## config.mk

```make
export PLATFORM = ihp-sg13g2
export DESIGN_NAME = rca_accum_ctrl
export DESIGN_NICKNAME = d
export VERILOG_FILES = /design/src/rtl/rca_accum_ctrl.sv
export SDC_FILE = /design/constraint.sdc
export NUM_CORES = 1
export LEC_CHECK = 0
export ABC_CLOCK_PERIOD_IN_PS = 2700
export BUFFER_PORTS_ARGS = -buffer_cell sg13g2_buf_1
export CAP_MARGIN = 10
export CELL_PAD_IN_SITES_DETAIL_PLACEMENT = 0
export CELL_PAD_IN_SITES_GLOBAL_PLACEMENT = 1
export CORE_UTILIZATION = 37
export CTS_BUF_LIST = sg13g2_buf_8 sg13g2_buf_16
export DETAILED_ROUTE_END_ITERATION = 10
export HOLD_SLACK_MARGIN = 0.08
export PLACE_DENSITY_LB_ADDON = 0.15
export SKIP_CTS_REPAIR_TIMING = 1
export SYNTH_ARGS = -nofsm -noshare
export SYNTH_HDL_FRONTEND = slang
export SYNTH_SLANG_ARGS = --single-unit
```

## constraint.sdc

```tcl
create_clock -name clk -period 2.7 [get_ports clk]
set_clock_uncertainty 0.1 [all_clocks]
set_input_delay 0.135 -clock clk [delete_from_list [all_inputs] [get_ports clk]]
set_output_delay 0.135 -clock clk [all_outputs]
set_load 0.1 [all_outputs]
```

## src/rtl/rca_accum_ctrl.sv

```systemverilog
// Serial batch accumulator: one rca_8bit folds each operand into the low byte and its carry into an upper counter.
// Optional shadow exact-sum checker enabled by defining RCA_ACCUM_EXACT_CHK_EN.

module full_adder_acc (
  input  logic a,
  input  logic b,
  input  logic cin,
  output logic s,
  output logic cout
);
  assign s    = a ^ b ^ cin;
  assign cout = (a & b) | (cin & (a ^ b));
endmodule

module rca_8bit (
  input  logic [7:0] a,
  input  logic [7:0] b,
  input  logic       cin,
  output logic [7:0] sum,
  output logic       cout
);
  logic [8:0] carry;

  assign carry[0] = cin;

  for (genvar i = 0; i < 8; i++) begin : g_cell
    full_adder_acc u_fa (
      .a    (a[i]),
      .b    (b[i]),
      .cin  (carry[i]),
      .s    (sum[i]),
      .cout (carry[i+1])
    );
  end

  assign cout = carry[8];
endmodule

module rca_accum_ctrl #(
  parameter  int NUM_OPS = 8,
  parameter  int ACC_W   = 11,
  localparam int CNT_W   = $clog2(NUM_OPS + 1)
) (
  input  logic             clk,
  input  logic             rst,
  input  logic             in_valid,
  output logic             in_ready,
  input  logic [7:0]       in_data,
  input  logic             in_last,
  output logic             out_valid,
  input  logic             out_ready,
  output logic [ACC_W-1:0] result,
`ifdef RCA_ACCUM_EXACT_CHK_EN
  output logic [ACC_W-1:0] exact_sum,
  output logic             mismatch,
`endif
  output logic [CNT_W-1:0] out_count
);
  localparam int HI_W = ACC_W - 8;
  localparam logic [CNT_W-1:0] LAST_CNT = CNT_W'(NUM_OPS - 1);

  typedef enum logic {
    ACCUM = 1'b0,
    DONE  = 1'b1
  } state_t;

  state_t state_p0, state_d;

  logic [ACC_W-1:0] acc_p0;
  logic [CNT_W-1:0] cnt_p0;

  logic [7:0] rca_sum;
  logic       rca_cout;
  logic       accept;
  logic       final_beat;
  logic       release_res;

  // Upper bits act as a wrapping carry counter; no saturation by design.
  function automatic logic [HI_W-1:0] fold_carry(input logic [HI_W-1:0] hi, input logic c);
    return hi + HI_W'(c);
  endfunction

  rca_8bit u_rca (
    .a    (acc_p0[7:0]),
    .b    (in_data),
    .cin  (1'b0),
    .sum  (rca_sum),
    .cout (rca_cout)
  );

  assign accept      = in_valid && in_ready;
  assign final_beat  = in_last || (cnt_p0 == LAST_CNT);
  assign release_res = out_valid && out_ready;

  always_comb begin
    state_d   = state_p0;
    in_ready  = 1'b0;
    out_valid = 1'b0;
    case (state_p0)
      ACCUM: begin
        in_ready = 1'b1;
        if (accept && final_beat) state_d = DONE;
      end
      DONE: begin
        out_valid = 1'b1;
        if (out_ready) state_d = ACCUM;
      end
      default: state_d = ACCUM;
    endcase
  end

  // Stage p0: accumulator, operand counter and state advance together.
  always_ff @(posedge clk) begin
    if (rst) begin
      state_p0 <= ACCUM;
      acc_p0   <= '0;
      cnt_p0   <= '0;
    end else begin
      state_p0 <= state_d;
      if (accept) begin
        acc_p0 <= {fold_carry(acc_p0[ACC_W-1:8], rca_cout), rca_sum};
        cnt_p0 <= cnt_p0 + CNT_W'(1);
      end else if (release_res) begin
        acc_p0 <= '0;
        cnt_p0 <= '0;
      end
    end
  end

  // In DONE the accumulator is frozen, so it doubles as the held result.
  assign result    = acc_p0;
  assign out_count = cnt_p0;

`ifdef RCA_ACCUM_EXACT_CHK_EN
  logic [ACC_W-1:0] exact_p0;

  always_ff @(posedge clk) begin
    if (rst) begin
      exact_p0 <= '0;
    end else if (accept) begin
      exact_p0 <= exact_p0 + ACC_W'(in_data);
    end else if (release_res) begin
      exact_p0 <= '0;
    end
  end

  assign exact_sum = exact_p0;
  assign mismatch  = out_valid && (result != exact_p0);
`endif

endmodule

```

## ihp-sg13g2_excerpts/config.mk

```make
# Some lines of ihp-sg13g2/config.mk
# A value set with ?= is a default, which the design's own settings replace.
export DONT_USE_CELLS += \
sg13g2_lgcp_1 \
sg13g2_sighold \
sg13g2_slgcp_1 \
sg13g2_dfrbp_2
export IO_PLACER_V ?= Metal2
export IO_PLACER_H ?= Metal3
export CORE_MARGIN ?= 17.5
export PLACE_DENSITY ?= 0.65
export MIN_ROUTING_LAYER    ?= Metal2
export MAX_ROUTING_LAYER    ?= Metal5
```

## ihp-sg13g2_excerpts/tech.lef

```lef
# Some lines of ihp-sg13g2/lef/sg13g2_tech.lef
LAYER Metal1
  TYPE ROUTING ;
  DIRECTION HORIZONTAL ;
  PITCH 0.42 ;
  WIDTH 0.16 ;
END Metal1
LAYER Metal2
  TYPE ROUTING ;
  DIRECTION VERTICAL ;
  PITCH 0.48 ;
  WIDTH 0.20 ;
END Metal2
LAYER Metal3
  TYPE ROUTING ;
  DIRECTION HORIZONTAL ;
  PITCH 0.42 ;
  WIDTH 0.20 ;
END Metal3
LAYER Metal4
  TYPE ROUTING ;
  DIRECTION VERTICAL ;
  PITCH 0.48 ;
  WIDTH 0.20 ;
END Metal4
LAYER Metal5
  TYPE ROUTING ;
  DIRECTION HORIZONTAL ;
  PITCH 0.42 ;
  WIDTH 0.20 ;
END Metal5
# Some lines of ihp-sg13g2/lef/sg13g2_stdcell.lef
SITE CoreSite
  CLASS CORE ;
  SIZE 0.48 BY 3.78 ;
END CoreSite
```

## ihp-sg13g2_excerpts/setRC.tcl

```tcl
# Some lines of ihp-sg13g2/setRC.tcl
# Resistance in kohm and capacitance in pF, per um of wire. Final timing uses extracted values instead.
set_layer_rc -layer Metal2 -resistance 2.53519E-03 -capacitance 1.69121E-04
set_layer_rc -layer Metal3 -resistance 1.54329E-03 -capacitance 1.82832E-04
set_layer_rc -layer Metal4 -resistance 6.31424E-04 -capacitance 1.66454E-04
set_layer_rc -layer Metal5 -resistance 6.84051E-04 -capacitance 8.57431E-05
set_wire_rc -signal -resistance 2.07259E-03 -capacitance 1.73072E-04
set_wire_rc -clock -resistance 2.48603E-03 -capacitance 1.44812E-04
```

## ihp-sg13g2_excerpts/cells.lib

```liberty
/* Excerpt of the cell library that the flow read, with its values unchanged. Cells: for some kinds
   of gate, the type with the most total area after synthesis of run 1. Some cells of the worst
   setup path after layout of run 1 are included. Delay tables are given for some arcs of that path,
   cut to the rows and columns near its slews and loads. Of an arc's conditions, only those that set
   its delay on the path are kept. Other cells, attributes and tables are omitted. */
/* ihp-sg13g2/lib/sg13g2_stdcell_typ_1p20V_25C.lib */
library (sg13g2_stdcell_typ_1p20V_25C) {
  delay_model : table_lookup;
  capacitive_load_unit (1,pf);
  leakage_power_unit : "1pW";
  time_unit : "1ns";
  voltage_unit : "1V";
  input_threshold_pct_fall : 50;
  input_threshold_pct_rise : 50;
  nom_temperature : 25;
  nom_voltage : 1.2;
  output_threshold_pct_fall : 50;
  output_threshold_pct_rise : 50;
  slew_lower_threshold_pct_fall : 20;
  slew_lower_threshold_pct_rise : 20;
  slew_upper_threshold_pct_fall : 80;
  slew_upper_threshold_pct_rise : 80;
  operating_conditions (sg13g2_stdcell_typ_1p20V_25C) {
    process : 1;
    temperature : 25;
    voltage : 1.2;
  }
  lu_table_template (TIMING_DELAY_7x7ds1) {
    variable_1 : input_net_transition;
    variable_2 : total_output_net_capacitance;
  }
  cell (sg13g2_a21o_1) {
    area : 12.7008;
    pin (X) {
      direction : "output";
      function : "((A1*A2)+B1)";
      timing () {
        related_pin : "A2";
        timing_sense : positive_unate;
        timing_type : combinational;
        when : "!B1";
        cell_rise (TIMING_DELAY_7x7ds1) {
          index_1 ("0.0186, 0.0966, 0.174, 0.3294");
          index_2 ("0.001, 0.0234");
          values ( \
            "0.0846909, 0.155278", \
            "0.117911, 0.188922", \
            "0.142171, 0.214277", \
            "0.17877, 0.252846" \
          );
        }
      }
    }
    pin (A1) {
      direction : "input";
      capacitance : 0.00271758;
      rise_capacitance : 0.00270998;
      fall_capacitance : 0.00272519;
    }
    pin (A2) {
      direction : "input";
      capacitance : 0.00280734;
      rise_capacitance : 0.00285139;
      fall_capacitance : 0.00276328;
    }
    pin (B1) {
      direction : "input";
      capacitance : 0.00263163;
      rise_capacitance : 0.00269596;
      fall_capacitance : 0.00256731;
    }
  }
  cell (sg13g2_a21oi_1) {
    area : 9.072;
    cell_leakage_power : 114.477;
    pin (Y) {
      direction : "output";
      function : "!((A1*A2)+B1)";
    }
    pin (A1) {
      direction : "input";
      capacitance : 0.00301392;
      rise_capacitance : 0.00298592;
      fall_capacitance : 0.00304192;
    }
    pin (A2) {
      direction : "input";
      capacitance : 0.00304949;
      rise_capacitance : 0.00309582;
      fall_capacitance : 0.00300316;
    }
    pin (B1) {
      direction : "input";
      capacitance : 0.00287829;
      rise_capacitance : 0.0029488;
      fall_capacitance : 0.00280779;
    }
  }
  cell (sg13g2_buf_1) {
    area : 7.2576;
    cell_leakage_power : 110.317;
    pin (X) {
      direction : "output";
      function : "A";
    }
    pin (A) {
      direction : "input";
      capacitance : 0.00226339;
      rise_capacitance : 0.00229273;
      fall_capacitance : 0.00223405;
    }
  }
  cell (sg13g2_dfrbpq_1) {
    area : 48.9888;
    cell_leakage_power : 510.516;
    pin (Q) {
      direction : "output";
      function : "IQ";
      timing () {
        related_pin : "CLK";
        timing_sense : non_unate;
        timing_type : rising_edge;
        cell_fall (TIMING_DELAY_7x7ds1) {
          index_1 ("0.0186, 0.0966");
          index_2 ("0.001, 0.0234, 0.039");
          values ( \
            "0.154285, 0.209118, 0.243731", \
            "0.191894, 0.246853, 0.281603" \
          );
        }
      }
    }
    pin (CLK) {
      direction : "input";
      capacitance : 0.00276968;
      rise_capacitance : 0.00296935;
      fall_capacitance : 0.00253673;
    }
    pin (D) {
      direction : "input";
      capacitance : 0.00141962;
      rise_capacitance : 0.00140953;
      fall_capacitance : 0.00142972;
    }
    pin (RESET_B) {
      direction : "input";
      capacitance : 0.00508666;
      rise_capacitance : 0.00509659;
      fall_capacitance : 0.00507838;
    }
    ff (IQ,IQN) {
      clear : "RESET_B'";
      clocked_on : "CLK";
      next_state : "D";
    }
  }
  cell (sg13g2_nand3_1) {
    area : 9.072;
    pin (Y) {
      direction : "output";
      function : "!(A*B*C)";
      timing () {
        related_pin : "B";
        timing_sense : negative_unate;
        timing_type : combinational;
        cell_fall (TIMING_DELAY_7x7ds1) {
          index_1 ("0.174, 0.3294, 0.6408");
          index_2 ("0.0234, 0.039, 0.0648");
          values ( \
            "0.254611, 0.349713, 0.504202", \
            "0.308527, 0.411013, 0.569884", \
            "0.395689, 0.514605, 0.689952" \
          );
        }
      }
    }
    pin (A) {
      direction : "input";
      capacitance : 0.00287977;
      rise_capacitance : 0.00291574;
      fall_capacitance : 0.0028438;
    }
    pin (B) {
      direction : "input";
      capacitance : 0.00300949;
      rise_capacitance : 0.00311491;
      fall_capacitance : 0.00290407;
    }
    pin (C) {
      direction : "input";
      capacitance : 0.00297917;
      rise_capacitance : 0.00310025;
      fall_capacitance : 0.00285809;
    }
  }
  cell (sg13g2_nor2_1) {
    area : 7.2576;
    cell_leakage_power : 82.9235;
    pin (Y) {
      direction : "output";
      function : "!(A+B)";
    }
    pin (A) {
      direction : "input";
      capacitance : 0.00304068;
      rise_capacitance : 0.00301218;
      fall_capacitance : 0.00306918;
    }
    pin (B) {
      direction : "input";
      capacitance : 0.00291906;
      rise_capacitance : 0.00299277;
      fall_capacitance : 0.00284534;
    }
  }
  cell (sg13g2_o21ai_1) {
    area : 9.072;
    cell_leakage_power : 126.64;
    pin (Y) {
      direction : "output";
      function : "!((A1+A2)*B1)";
      timing () {
        related_pin : "A2";
        timing_sense : negative_unate;
        timing_type : combinational;
        cell_fall (TIMING_DELAY_7x7ds1) {
          index_1 ("0.174, 0.3294");
          index_2 ("0.001, 0.0234, 0.039");
          values ( \
            "0.0752713, 0.197652, 0.26575", \
            "0.0903018, 0.244209, 0.320506" \
          );
        }
      }
    }
    pin (A1) {
      direction : "input";
      capacitance : 0.00337155;
      rise_capacitance : 0.00346418;
      fall_capacitance : 0.00327892;
    }
    pin (A2) {
      direction : "input";
      capacitance : 0.0033406;
      rise_capacitance : 0.00352754;
      fall_capacitance : 0.00315366;
    }
    pin (B1) {
      direction : "input";
      capacitance : 0.00320963;
      rise_capacitance : 0.00329962;
      fall_capacitance : 0.00311964;
    }
  }
  cell (sg13g2_or2_1) {
    area : 9.072;
    pin (X) {
      direction : "output";
      function : "(A+B)";
      timing () {
        related_pin : "A";
        timing_sense : positive_unate;
        timing_type : combinational;
        cell_fall (TIMING_DELAY_7x7ds1) {
          index_1 ("0.0186, 0.0966");
          index_2 ("0.001, 0.0234");
          values ( \
            "0.0927283, 0.157376", \
            "0.122088, 0.187558" \
          );
        }
      }
    }
    pin (A) {
      direction : "input";
      capacitance : 0.00246875;
      rise_capacitance : 0.0024593;
      fall_capacitance : 0.00247819;
    }
    pin (B) {
      direction : "input";
      capacitance : 0.00229712;
      rise_capacitance : 0.00234896;
      fall_capacitance : 0.00224527;
    }
  }
}
```

Yosys cells after proc, flatten, opt, wreduce, memory -nomap -nowiden
Cells that the tools add are included.

cells by class
  $add $sub $neg = 2
  equality and inequality tests = 1
  muxes and demuxes = 9
  bitwise gates (word level) = 38
  reduce and logical (&&, ||, !) cells = 5

operators by type and width
  operator                                                               number
  11-bit two-way mux                                                     2
  1-bit bitwise AND                                                      15
  1-bit XOR                                                              15
  4-bit two-way mux                                                      2
  1-bit OR                                                               7
  4-bit by 1-bit adder with 4-bit output, second input constant          1
  4-bit by 3-bit equality test with 1-bit output, second input constant  1
  1-bit two-way mux                                                      4
  3-bit by 1-bit adder with 3-bit output                                 1
  1-bit logical AND                                                      3
  1-bit one-hot mux with 2 select lines                                  1
  2-bit nonzero test                                                     1
  1-bit logical OR                                                       1
  1-bit NOT                                                              1

word-level totals
  register bits = 16
  input port bits = 13
  output and inout bits = 17
  logic and storage cells = 58

Logic depth before layout (Yosys ltp)
Gate-level depths: netlist of run 1.

  depth in word-level cells = 17
  gate-level depth with buffers = 9
  mapped depth without buffers = 8

Cells and area by module
From an unflattened synthesis of run 1, not the netlist that was laid out.

second synthesis, totals
  cell total of the unflattened synthesis = 112
  area, all modules = 1752.4 um^2

modules (own cells, without submodules)
  module          times used  cells each  area an instance (um^2)  seq. area each (um^2)
  rca_accum_ctrl  1           72          1331.4                   783.8
  full_adder_acc  8           5           52.6                     0.0

Least setup slack after synthesis of run 1
Ideal clock, no wire load.

  path kind = reg-to-reg
  from = register state_p0
  to = register acc_p0[10], in the netlist result[10]
  data arrival time = 1.693 ns
  data required time = 2.473 ns
  slack = 0.780 ns
  cell stages (with the launch flop) = 8
  buffers on the path = 2
  period minus slack after synthesis = 1.920 ns
  cell sequence = dfrbpq_1 -> inv_1 -> nand2_1 -> buf_1 -> buf_1 -> nor4_1 -> a21oi_1 -> nand3b_1

between the ends
  longest elaborated chain between the ends = 3

ends and longest elaborated chain
  item                                                      RTL line  source
  start, declared                                           67        state_t state_p0, state_d;
  start signal, assigned                                    119       state_p0 <= state_d;
  1-bit two-way mux (*)                                     99        case (state_p0)
  via in_ready                                              47        output logic in_ready,
  1-bit logical AND (*)                                     91        assign accept = in_valid && in_ready;
  11-bit two-way mux or 2-bit nonzero test (tied branches)  n/a
  end signal, assigned                                      121       acc_p0 <= {fold_carry(acc_p0[ACC_W-1:8], rca_cout), rca_sum};
  end, declared                                             69        logic [ACC_W-1:0] acc_p0;

Mark *: on every way through the listed nets, which the timed path passes. The rest lies on a longest branch.
A chain may end at the register's enable or synchronous reset.

Final worst setup path of run 1
  from = register acc_p0[1], in the netlist result[1]
  to = register acc_p0[9], in the netlist result[9]

between the ends
  longest elaborated chain between the ends = 17

ends and longest elaborated chain
  item                                        RTL line  source
  1-bit XOR                                   12        assign cout = (a & b) | (cin & (a ^ b));
  1-bit bitwise AND                           12
  1-bit OR (*)                                12
  1-bit bitwise AND (*)                       12
  1-bit OR (*)                                12
  1-bit bitwise AND (*)                       12
  1-bit OR (*)                                12
  1-bit bitwise AND (*)                       12
  1-bit OR (*)                                12
  1-bit bitwise AND (*)                       12
  1-bit OR (*)                                12
  1-bit bitwise AND (*)                       12
  1-bit OR (*)                                12
  1-bit bitwise AND (*)                       12
  1-bit OR (*)                                12
  3-bit by 1-bit adder with 3-bit output (*)  80        return hi + HI_W'(c);
  11-bit two-way mux (*)                      120       if (accept) begin

Every way passes the cells marked *; elsewhere a longest branch is shown, timed or not.

The excerpt's cells in the synthesized netlist of run 1
cells by type
  library cell      number  area of all instances (um^2)
  dfrbpq_1          16      783.8
  nor2_1            24      174.2
  o21ai_1           15      136.1
  a21oi_1           14      127.0
  a21o_1            8       101.6
  buf_1             13      94.3
  nand3_1           10      90.7
  or2_1             6       54.4
  other types (19)  71      709.2
  all cells         177     2271.4

Worst setup path after layout of run 1, arc by arc
With extracted wires. A load is pins plus wire; the timer also models wire resistance, so a delay can differ from the table's value at that load.

launch
  path kind = reg-to-reg
  launch clock arrival = 0.1369 ns

arc by arc
  library cell  pins      edges         input wire delay (ns)  input slew (ns)  fanout  output load (pF)  arc delay (ns)
  dfrbpq_1      CLK -> Q  rise -> fall  0.0000                 0.0241           7       0.0258            0.2170
  or2_1         A -> X    fall -> fall  0.0002                 0.0848           1       0.0039            0.1262
  a221oi_1      B1 -> Y   fall -> rise  0.0000                 0.0310           4       0.0160            0.2347
  o21ai_1       A2 -> Y   rise -> fall  0.0001                 0.2574           2       0.0073            0.1226
  a221oi_1      B2 -> Y   fall -> rise  0.0001                 0.0789           6       0.0242            0.3378
  nand3_1       B -> Y    rise -> fall  0.0002                 0.3553           6       0.0264            0.3353
  a221oi_1      B1 -> Y   fall -> rise  0.0003                 0.2657           4       0.0200            0.3472
  a21o_1        A2 -> X   rise -> rise  0.0004                 0.3096           1       0.0034            0.1819
  a21o_1        A2 -> X   rise -> rise  0.0000                 0.0350           1       0.0028            0.0974

end of the path
  data arrival time = 2.1383 ns
  data required time = 2.6197 ns
  slack = 0.4815 ns

==> qor.yml, run 1 <==
status: "complete, no violations"
ioPinCount: 30
synthDistinctLibCells: 27
period_minus_slack_ns: 2.219
final_max_slew_viol_count: 0
crit_buf_inv: 0
vias_per_cell: 6.014
rsz0062_at_grt: "no"
drc: 0
diodes: 0
clockBufferDepth: 2
grt_pass1_wl_mm: 7.855
ir_drop_mv: 2.025
initial_utilization: 0.3864
htree_levels: 2
globalplace.congestion: 0.4725
crit_slowest_cell: "a221oi_1"
intPower_w: 0.0005100
ys_seq_area_frac: 0.3451
port_buffers: 29
cp.arrival_ns: 2.14
grt_max_degree: 9
place_ws_ns: 0.5008
worstPathCellList: "or2_1, a221oi_1, o21ai_1, a221oi_1, nand3_1, a221oi_1, a21o_1, a21o_1"
yosysTopAreaCell: "dfrbpq_1"
antenna_found_initial: 0
clock_sinks: 16
fp.dieW_microns: 113.4
track_usage: 0.05587
synth_top_area_frac: 0.3451
relSlewSlack: 0.8314
holdWs_ns: 0.1114
root_buffer: "buf_8"
ys_warn_count: 1
drive_gt1_frac: 0.02752
power_w: 0.0006941
nets: 233
clock.fmax_mhz: 450.7
slowest_delay_ns: 0.35
firstDrtPassIters: 4
cts_tree: "built"
syn_inst: 177
ys_ff_latch: 16
clk_latency_ns: 0.14
worst_pin_slew_ns: 0.4227
start_kind: "flip-flop"
p_seq_frac: 0.504
final-hold-violation-count: 0
ys.flop_type: "dfrbpq_1"
synth_area_leaders: "dfrbpq_1 35%, nor2_1 7.7%, o21ai_1 6.0%, a21oi_1 5.6%, a21o_1 4.5%"
vias: 1311
power_leakage_nw: 207.2
maxCapViolCount: 0
overflow: 0
setup_violations: 0
switching_share: 0.2649
worstPathRequired_ns: 2.62
tap_cells: 0
combinationalPowerShare: 0.202
drt_iter0_drc: 51
routed_wl_mm: 4.837
p_per_area_nw_per_um2: 261.9
wl_per_cell_microns: 22.19
synthesis.area_sq_um: 2272
dp_hpwl_mm: 3.835
pwr-share-clk: 0.294
path_class: "flip-flop to flip-flop"
switchingPower_w: 0.0001839
path_delay_family: "compound AO/OA/AOI/OAI gates"
dieArea_sq_um: 12850
core-area_sq_um: 5879
worstPathMaxFanout: 7
fin_ws_ns: 0.4815
area_growth_pct: 16.69
synth.avg_cell_area_sq_um: 12.83
rows: 20
grt_pass1_vias: 1261
cts_buffers: 5
final_antenna_net_count: 0
worst_hold_path_type: "primary input to flip-flop"
cp-end-kind: "flip-flop"
drv_fanout: 0
path_clk_slew_ns: 0.02
tns_ns: 0
die_h_microns: 113.4
period_share: 0.8217
crit_top_cell: "a221oi_1"
-- per-stage QoR --
stage | std cells | util | cell area (sq um)
after global routing | 218 | 0.4509 | 2651
final | 218 | 0.4509 | 2651
after global placement | 213 | 0.4309 | 2533
after detailed placement | 213 | 0.4309 | 2533
after floorplan | 192 | - | 2380
after CTS | 218 | 0.4509 | 2651
-- synthesized netlist by cell type (all sizes together), types with 3 or more instances --
cell type,instances
nand2,10
or4,3
nor3,3
nand3,10
nand3b,3
inv,12
a21o,8
and2,4
or2,6
buf,13
a21oi,14
o21ai,15
nor4,8
xnor2,3
a221oi,4
a22oi,5
nor2,24
and3,4
nor2b,4
dfrbpq,16
-- per-layer routing --
layer   GRT usage  share of wire  routed length (microns)
Metal5          0         0.0029                       14
Metal4          0          0.020                       99
Metal3    0.08570           0.44                     2131
Metal2     0.1450           0.54                     2591
-- cell families (layout without fill, tap and decap cells) --
group,after synthesis,in the layout,share of synthesized area
simple gates,84,84,0.3379
compound gates,46,46,0.2100
buf+inv,25,51,0.07029
flops,16,16,0.3451
xor+xnor,4,4,0.02556
other cells,1,16,0.003195
mux,1,1,0.007988
-- worst reg2reg max path: stages (launching register included) --
cell	delay, ns
dfrbpq_1	0.22
or2_1	0.13
a221oi_1	0.23
o21ai_1	0.12
a221oi_1	0.34
nand3_1	0.34
a221oi_1	0.35
a21o_1	0.18
a21o_1	0.10
-- cell type report --
type | instances | area, sq um
Multi-Input combinational cell | 135 | 1321
Clock buffer | 5 | 117.9
Inverter | 12 | 65.32
Fill cell | 384 | 3228
Sequential cell | 16 | 783.8
Timing Repair Buffer | 34 | 246.8
Tie cell | 16 | 116.1
-- power groups by stage --
stage	logic, W	clock network, W	registers (W)
2_1_floorplan	0.0000996	0	0.000363
3_3_place_gp	0.000137	0	0.000352
3_5_place_dp	0.000140	0	0.000353
4_1_cts	0.000141	0.000210	0.000350
5_1_grt	0.000153	0.000223	0.000352
6_report	0.000140	0.000204	0.000350
-- sequential cells by signal, summed over array words and instances (netlist names) --
register / cells
state_p0: 1
out_count: 4
result: 11
-- final timing paths --
path | slack [ns] | startpoint | end | cells after the start
min reg2reg | 0.23 | result[7]$_SDFFE_PP0P_ | result[7]$_SDFFE_PP0P_ | 1
max | 0.48 | result[1]$_SDFFE_PP0P_ | result[9]$_SDFFE_PP0P_ | 8
min | 0.11 | out_ready | state_p0$_SDFF_PP0_ | 4
max reg2reg | 0.48 | result[1]$_SDFFE_PP0P_ | result[9]$_SDFFE_PP0P_ | 8
-- layout by cell type (no fill, tap or decap), drive strengths merged, types with 4 or more instances in the layout --
cell type and n:
nand2 10, o21ai 15, nor2b 4, dfrbpq 16, buf 39, or2 6
a21oi 14, tiehi 16, inv 12, and2 4, and3 4, a221oi 4
nand3 10, a22oi 5, a21o 8, nor4 8, nor2 24
(Power assumes the default switching activity.)
==> run 2, diff against run 1 <==
--- a/config.mk
+++ b/config.mk
@@ -5,7 +5,7 @@
 export SDC_FILE = /design/constraint.sdc
 export NUM_CORES = 1
 export LEC_CHECK = 0
-export ABC_CLOCK_PERIOD_IN_PS = 2700
+export ABC_CLOCK_PERIOD_IN_PS = 2100
 export BUFFER_PORTS_ARGS = -buffer_cell sg13g2_buf_1
 export CAP_MARGIN = 10
 export CELL_PAD_IN_SITES_DETAIL_PLACEMENT = 0
==> constraint.sdc (replaced) <==
create_clock -name clk -period 2.1 [get_ports clk]
set_clock_uncertainty 0.1 [all_clocks]
set_input_delay 0.105 -clock clk [delete_from_list [all_inputs] [get_ports clk]]
set_output_delay 0.105 -clock clk [all_outputs]
set_load 0.1 [all_outputs]
==> qor.yml, run 2 (same netlist as run 1, synthesis figures left out) <==
p_per_area_nw_per_um2: 335.1  # +28%
setup_violations: 0  # unchanged
multi_input_area_sq_um: 1321  # unchanged
power_leakage_nw: 207.9  # +0.35%
maxCapViolCount: 0  # unchanged
grt_max_degree: 9  # unchanged
wl_per_cell_microns: 21.51  # -3.1%
dieArea_sq_um: 12850  # unchanged
status: "complete, no violations"
diodes: 0  # unchanged
switching_share: 0.2664  # +0.001471
mostFrequentLayoutCells: "37 x buf_1, 24 x nor2_1, 16 x dfrbpq_1, 16 x tiehi, 15 x o21ai_1"
tns_ns: 0  # unchanged
largest_reg_flops: 11  # unchanged
final_max_slew_viol_count: 0  # unchanged
ir_drop_mv: 3.254  # +61%
final-hold-violation-count: 0  # unchanged
vias: 1316  # +0.38%
relSlewSlack: 0.8299  # -0.001582
worstPathMaxFanout: 7  # unchanged
antenna_found_initial: 0  # unchanged
cts_tree: "built"
clock.fmax_mhz: 553.2  # +23%
final_util: 0.4546  # +0.003704
wl_metal4_microns: 128  # +29%
drive_gt1_frac: 0.02715  # -0.0003736
track_usage: 0.05645  # +0.0005735
combinationalPowerShare: 0.203  # about the same
ioPinCount: 30  # unchanged
routed_wl_mm: 4.753  # -1.7%
path_class: "flip-flop to flip-flop"
globalplace.congestion: 0.4734  # +0.19%
clockBufferDepth: 2  # unchanged
final_common_cell: "buf_1"
pwr-share-clk: 0.295  # about the same
dr.max_layer_used: "Metal5"
drc: 0  # unchanged
worst_hold_path_type: "primary input to flip-flop"
period_share: 0.8608  # +0.03908
firstDrtPassIters: 4  # unchanged
tap_cells: 0  # unchanged
cts_buffers: 5  # unchanged
vias_per_cell: 5.955  # -0.98%
cp-end-kind: "flip-flop"
area_growth_pct: 17.65
clk_latency_ns: 0.14  # about the same
wl_metal3_mm: 2.092  # -1.8%
intPower_w: 0.0006569  # +29%
path_clk_slew_ns: 0.03  # about the same
nets: 236  # +1.3%
port_buffers: 29  # unchanged
clock_sinks: 16  # unchanged
overflow: 0  # unchanged
p_seq_frac: 0.502  # -0.002
fp.dieW_microns: 113.4  # unchanged
root_buffer: "buf_8"
rows: 20  # unchanged
start_kind: "flip-flop"
drv_fanout: 0  # unchanged
switchingPower_w: 0.0002386  # +30%
dp_hpwl_mm: 3.802  # -0.85%
final_antenna_net_count: 0  # unchanged
seq_area_sq_um: 783.8  # unchanged
rsz0062_at_grt: "no"
wl_metal2_mm: 2.513  # -3.0%
n_fill_cell: 376  # -2.1%
grt_pass1_wl_mm: 7.977  # +1.6%
period_minus_slack_ns: 1.808  # -0.4109 ns
worst_pin_slew_ns: 0.4266  # +0.003966 ns
cp.arrival_ns: 1.73  # -0.41 ns
initial_utilization: 0.3864  # unchanged
htree_levels: 2  # unchanged
drt_iter0_drc: 88  # +73%
worstPathRequired_ns: 2.02  # -0.60 ns
grt_pass1_vias: 1315  # +4.3%
core-area_sq_um: 5879  # unchanged
die_h_microns: 113.4  # unchanged
==> run 2: cell count changes in the layout (fill, tap and decap cells not counted) <==
cell	change
buf_1	+3
==> run 2: routing by layer <==
layer	up-vias	GRT usage
Metal1	704	-
Metal2	581	0.1484
Metal3	29	0.08369
Metal4	2	0.001893
Metal5	-	0
==> run 2: power by group through the flow <==
stage	clock [W]	combinational, W	sequential [W]
global route	0.000288	0.000199	0.000452
CTS	0.000272	0.000182	0.000449
global placement	0	0.000179	0.000452
floorplan	0	0.000128	0.000467
finish	0.000264	0.000182	0.000450
detailed placement	0	0.000181	0.000453
==> run 2: final timing paths <==
check,from,endpoint,slack [ns],cells past startpoint
max reg2reg,result[1]$_SDFFE_PP0P_,result[9]$_SDFFE_PP0P_,0.29,8
min,out_ready,state_p0$_SDFF_PP0_,0.08,4
min reg2reg,result[7]$_SDFFE_PP0P_,result[7]$_SDFFE_PP0P_,0.23,1
max,result[1]$_SDFFE_PP0P_,result[9]$_SDFFE_PP0P_,0.29,8
==> run 2: worst max-delay path: stages (launching register included) <==
cell and delay, ns:
dfrbpq_1 0.22, or2_1 0.13, a221oi_1 0.24, o21ai_1 0.12, o21ai_1 0.19, nand3_1 0.16
a221oi_1 0.27, a21o_1 0.17, a21o_1 0.10
==> run 2: through the flow <==
stage | power, W | hold WS (ns) | instances | instance area, sq um | setup slack [ns]
floorplan | 0.0005950 | 0.1354 | 192 | 2380 | 0.1797
global placement | 0.0006309 | 0.2248 | 216 | 2555 | 0.3684
detailed placement | 0.0006341 | 0.2315 | 216 | 2555 | 0.3007
CTS | 0.0009037 | 0.08308 | 221 | 2673 | 0.2867
global route | 0.0009396 | 0.1085 | 221 | 2673 | 0.07428
finish | 0.0008957 | 0.08275 | 221 | 2673 | 0.2924
==> run 2: area by class of cell <==
| class | count | area share |
|---|---|---|
| repair buffers | 37 | 0.1005 |
| flip-flops and latches | 16 | 0.2933 |
| inverters | 12 | 0.02444 |
| tie cells | 16 | 0.04345 |
| multi-input cells | 135 | 0.4942 |
| clock buffers | 5 | 0.04413 |
==> run 3, diff against run 2 <==
--- a/config.mk
+++ b/config.mk
@@ -12,9 +12,11 @@
 export CELL_PAD_IN_SITES_GLOBAL_PLACEMENT = 1
 export CORE_UTILIZATION = 37
 export CTS_BUF_LIST = sg13g2_buf_8 sg13g2_buf_16
+export CTS_CLUSTER_SIZE = 7
 export DETAILED_ROUTE_END_ITERATION = 10
 export HOLD_SLACK_MARGIN = 0.08
 export PLACE_DENSITY_LB_ADDON = 0.15
+export SETUP_SLACK_MARGIN = 0.5
 export SKIP_CTS_REPAIR_TIMING = 1
 export SYNTH_ARGS = -nofsm -noshare
 export SYNTH_HDL_FRONTEND = slang
==> qor.yml, run 3 (same netlist as run 1, synthesis figures left out) <==
routed_wl_mm: 5.196  # +9.3%
htree_levels: 2  # unchanged
ioPinCount: 30  # unchanged
rows: 20  # unchanged
tap_cells: 0  # unchanged
setup_violations: 0  # unchanged
cp.arrival_ns: 1.63  # -0.10 ns
firstDrtPassIters: 4  # unchanged
crit_slowest_cell: "o21ai_1"
maxCapViolCount: 0  # unchanged
drc: 0  # unchanged
clk_latency_ns: 0.14  # about the same
diodes: 0  # unchanged
path_class: "flip-flop to flip-flop"
antenna_found_initial: 0  # unchanged
area_growth_pct: 26.12
grt_max_degree: 9  # unchanged
overflow: 0  # unchanged
tns_ns: 0  # unchanged
final_antenna_net_count: 0  # unchanged
worst_hold_path_type: "primary input to flip-flop"
drive_gt1_frac: 0.08403  # +0.05688
status: "complete, no violations"
cts_buffers: 5  # unchanged
cp-end-kind: "flip-flop"
clock_sinks: 16  # unchanged
start_kind: "flip-flop"
dpl_cell_area_sq_um: 2569  # +0.57%
dieArea_sq_um: 12850  # unchanged
period_share: 0.8108  # -0.05000
clock.fmax_mhz: 587.3  # +6.2%
final_common_cell: "buf_1"
drv_fanout: 0  # unchanged
p_per_area_nw_per_um2: 323.1  # -3.6%
min_from: "out_ready"
path_clk_slew_ns: 0.03  # about the same
initial_utilization: 0.3864  # unchanged
regToRegSetupSlack_ns: 0.40  # +0.10 ns
fp.dieW_microns: 113.4  # unchanged
worstPathCellList: "or2_1, a221oi_1, buf_2, o21ai_1, o21ai_1, nand3_1, a221oi_1, buf_2, a21o_1, a21o_1"
globalplace.congestion: 0.4702  # -0.68%
largest_reg_flops: 11  # unchanged
dp_hpwl_mm: 3.970  # +4.4%
grt_pass1_wl_mm: 8.172  # +2.4%
r2r_cells: 10  # +2
worstPathMaxFanout: 5  # -2
clockBufferDepth: 2  # unchanged
min_path_cells: 4  # unchanged
final-hold-violation-count: 0  # unchanged
vias_per_cell: 5.765  # -3.2%
stdcell_area_sq_um: 2865  # +7.2%
relSlewSlack: 0.8316  # +0.001758
worstPathRequired_ns: 2.03  # about the same
core-area_sq_um: 5879  # unchanged
rsz0062_at_grt: "yes"
root_buffer: "buf_8"
mostFrequentLayoutCells: "47 x buf_1, 24 x nor2_1, 16 x tiehi, 15 x o21ai_1, 14 x inv_1"
n_fill_cell: 372  # -1.1%
nets: 250  # +5.9%
reg2reg_from: "result[1]$_SDFFE_PP0P_"
cts_tree: "built"
grt_pass1_vias: 1344  # +2.2%
vias: 1372  # +4.3%
worst_pin_slew_ns: 0.4222  # -0.004406 ns
ir_drop_mv: 4.516  # +39%
period_minus_slack_ns: 1.703  # -0.1050 ns
power_leakage_nw: 198.7  # -4.4%
drt_iter0_drc: 91  # +3.4%
worstHoldEndpoint: "state_p0$_SDFF_PP0_"
final_max_slew_viol_count: 0  # unchanged
die_h_microns: 113.4  # unchanged
holdWs_ns: 0.08626  # +0.003514 ns
r2r_end: "result[9]$_SDFFE_PP0P_"
wl_per_cell_microns: 21.83  # +1.5%
track_usage: 0.05735  # +0.0009012
slowest_delay_ns: 0.23  # -0.04 ns
port_buffers: 29  # unchanged
[run 3: metal layers]
| metal | GRT usage | routed length, microns | vias up | share of wire |
|---|---|---|---|---|
| Metal3 | 0.08684 | 2152 | 41 | 0.41 |
| Metal5 | 0 | 0 | - | 0 |
| Metal4 | 0 | 240 | 0 | 0.046 |
| Metal1 | - | - | 735 | - |
| Metal2 | 0.1503 | 2802 | 596 | 0.54 |
[run 3: stage by stage]
step                utilization  power (W)  std cells  setup WS [ns]
floorplan                     -  0.0005960        192         0.2702
global placement         0.4370  0.0006325        217         0.3967
detailed placement       0.4370  0.0006366        217         0.3531
CTS                      0.4599  0.0009134        225         0.3470
global route             0.4873  0.0009672        238         0.3179
finish                   0.4873  0.0009257        238         0.3974
[run 3: cell type report]
class,count,area (sq um),share of cell area
Multi-Input combinational cell,135,1363,0.4756
Sequential cell,16,789.3,0.2755
Timing Repair Buffer,51,391.9,0.1368
Clock buffer,5,117.9,0.04117
Tie cell,16,116.1,0.04053
Inverter,12,70.76,0.02470
Clock inverter,3,16.33,0.005700
[run 3: worst max-delay path by stage]
| stage | start | to | slack (ns) | depth (start not counted) |
|---|---|---|---|---|
| floorplan | result[1]$_SDFFE_PP0P_ | result[9]$_SDFFE_PP0P_ | 0.27 | 8 |
| global placement | in_data[1] | result[9]$_SDFFE_PP0P_ | 0.40 | 10 |
| detailed placement | in_data[1] | result[9]$_SDFFE_PP0P_ | 0.35 | 9 |
| CTS | result[0]$_SDFFE_PP0P_ | result[9]$_SDFFE_PP0P_ | 0.35 | 8 |
| global route | result[1]$_SDFFE_PP0P_ | result[9]$_SDFFE_PP0P_ | 0.32 | 10 |
| finish | result[1]$_SDFFE_PP0P_ | result[9]$_SDFFE_PP0P_ | 0.40 | 10 |
[run 3: power breakdown]
group          internal, W  total [W]  switching, W
sequential        0.000437   0.000451     0.0000144
combinational    0.0000580   0.000200      0.000142
clock             0.000179   0.000275     0.0000950
total             0.000674   0.000926      0.000251
[run 3: worst max-delay path, delay by kind of cell (launching register included)]
family	cells	cell delay [ns]
buffers and inverters	2	0.24
DFF	1	0.19
AOI/OAI and AO/OA	6	0.80
and+or+nand+nor	2	0.27
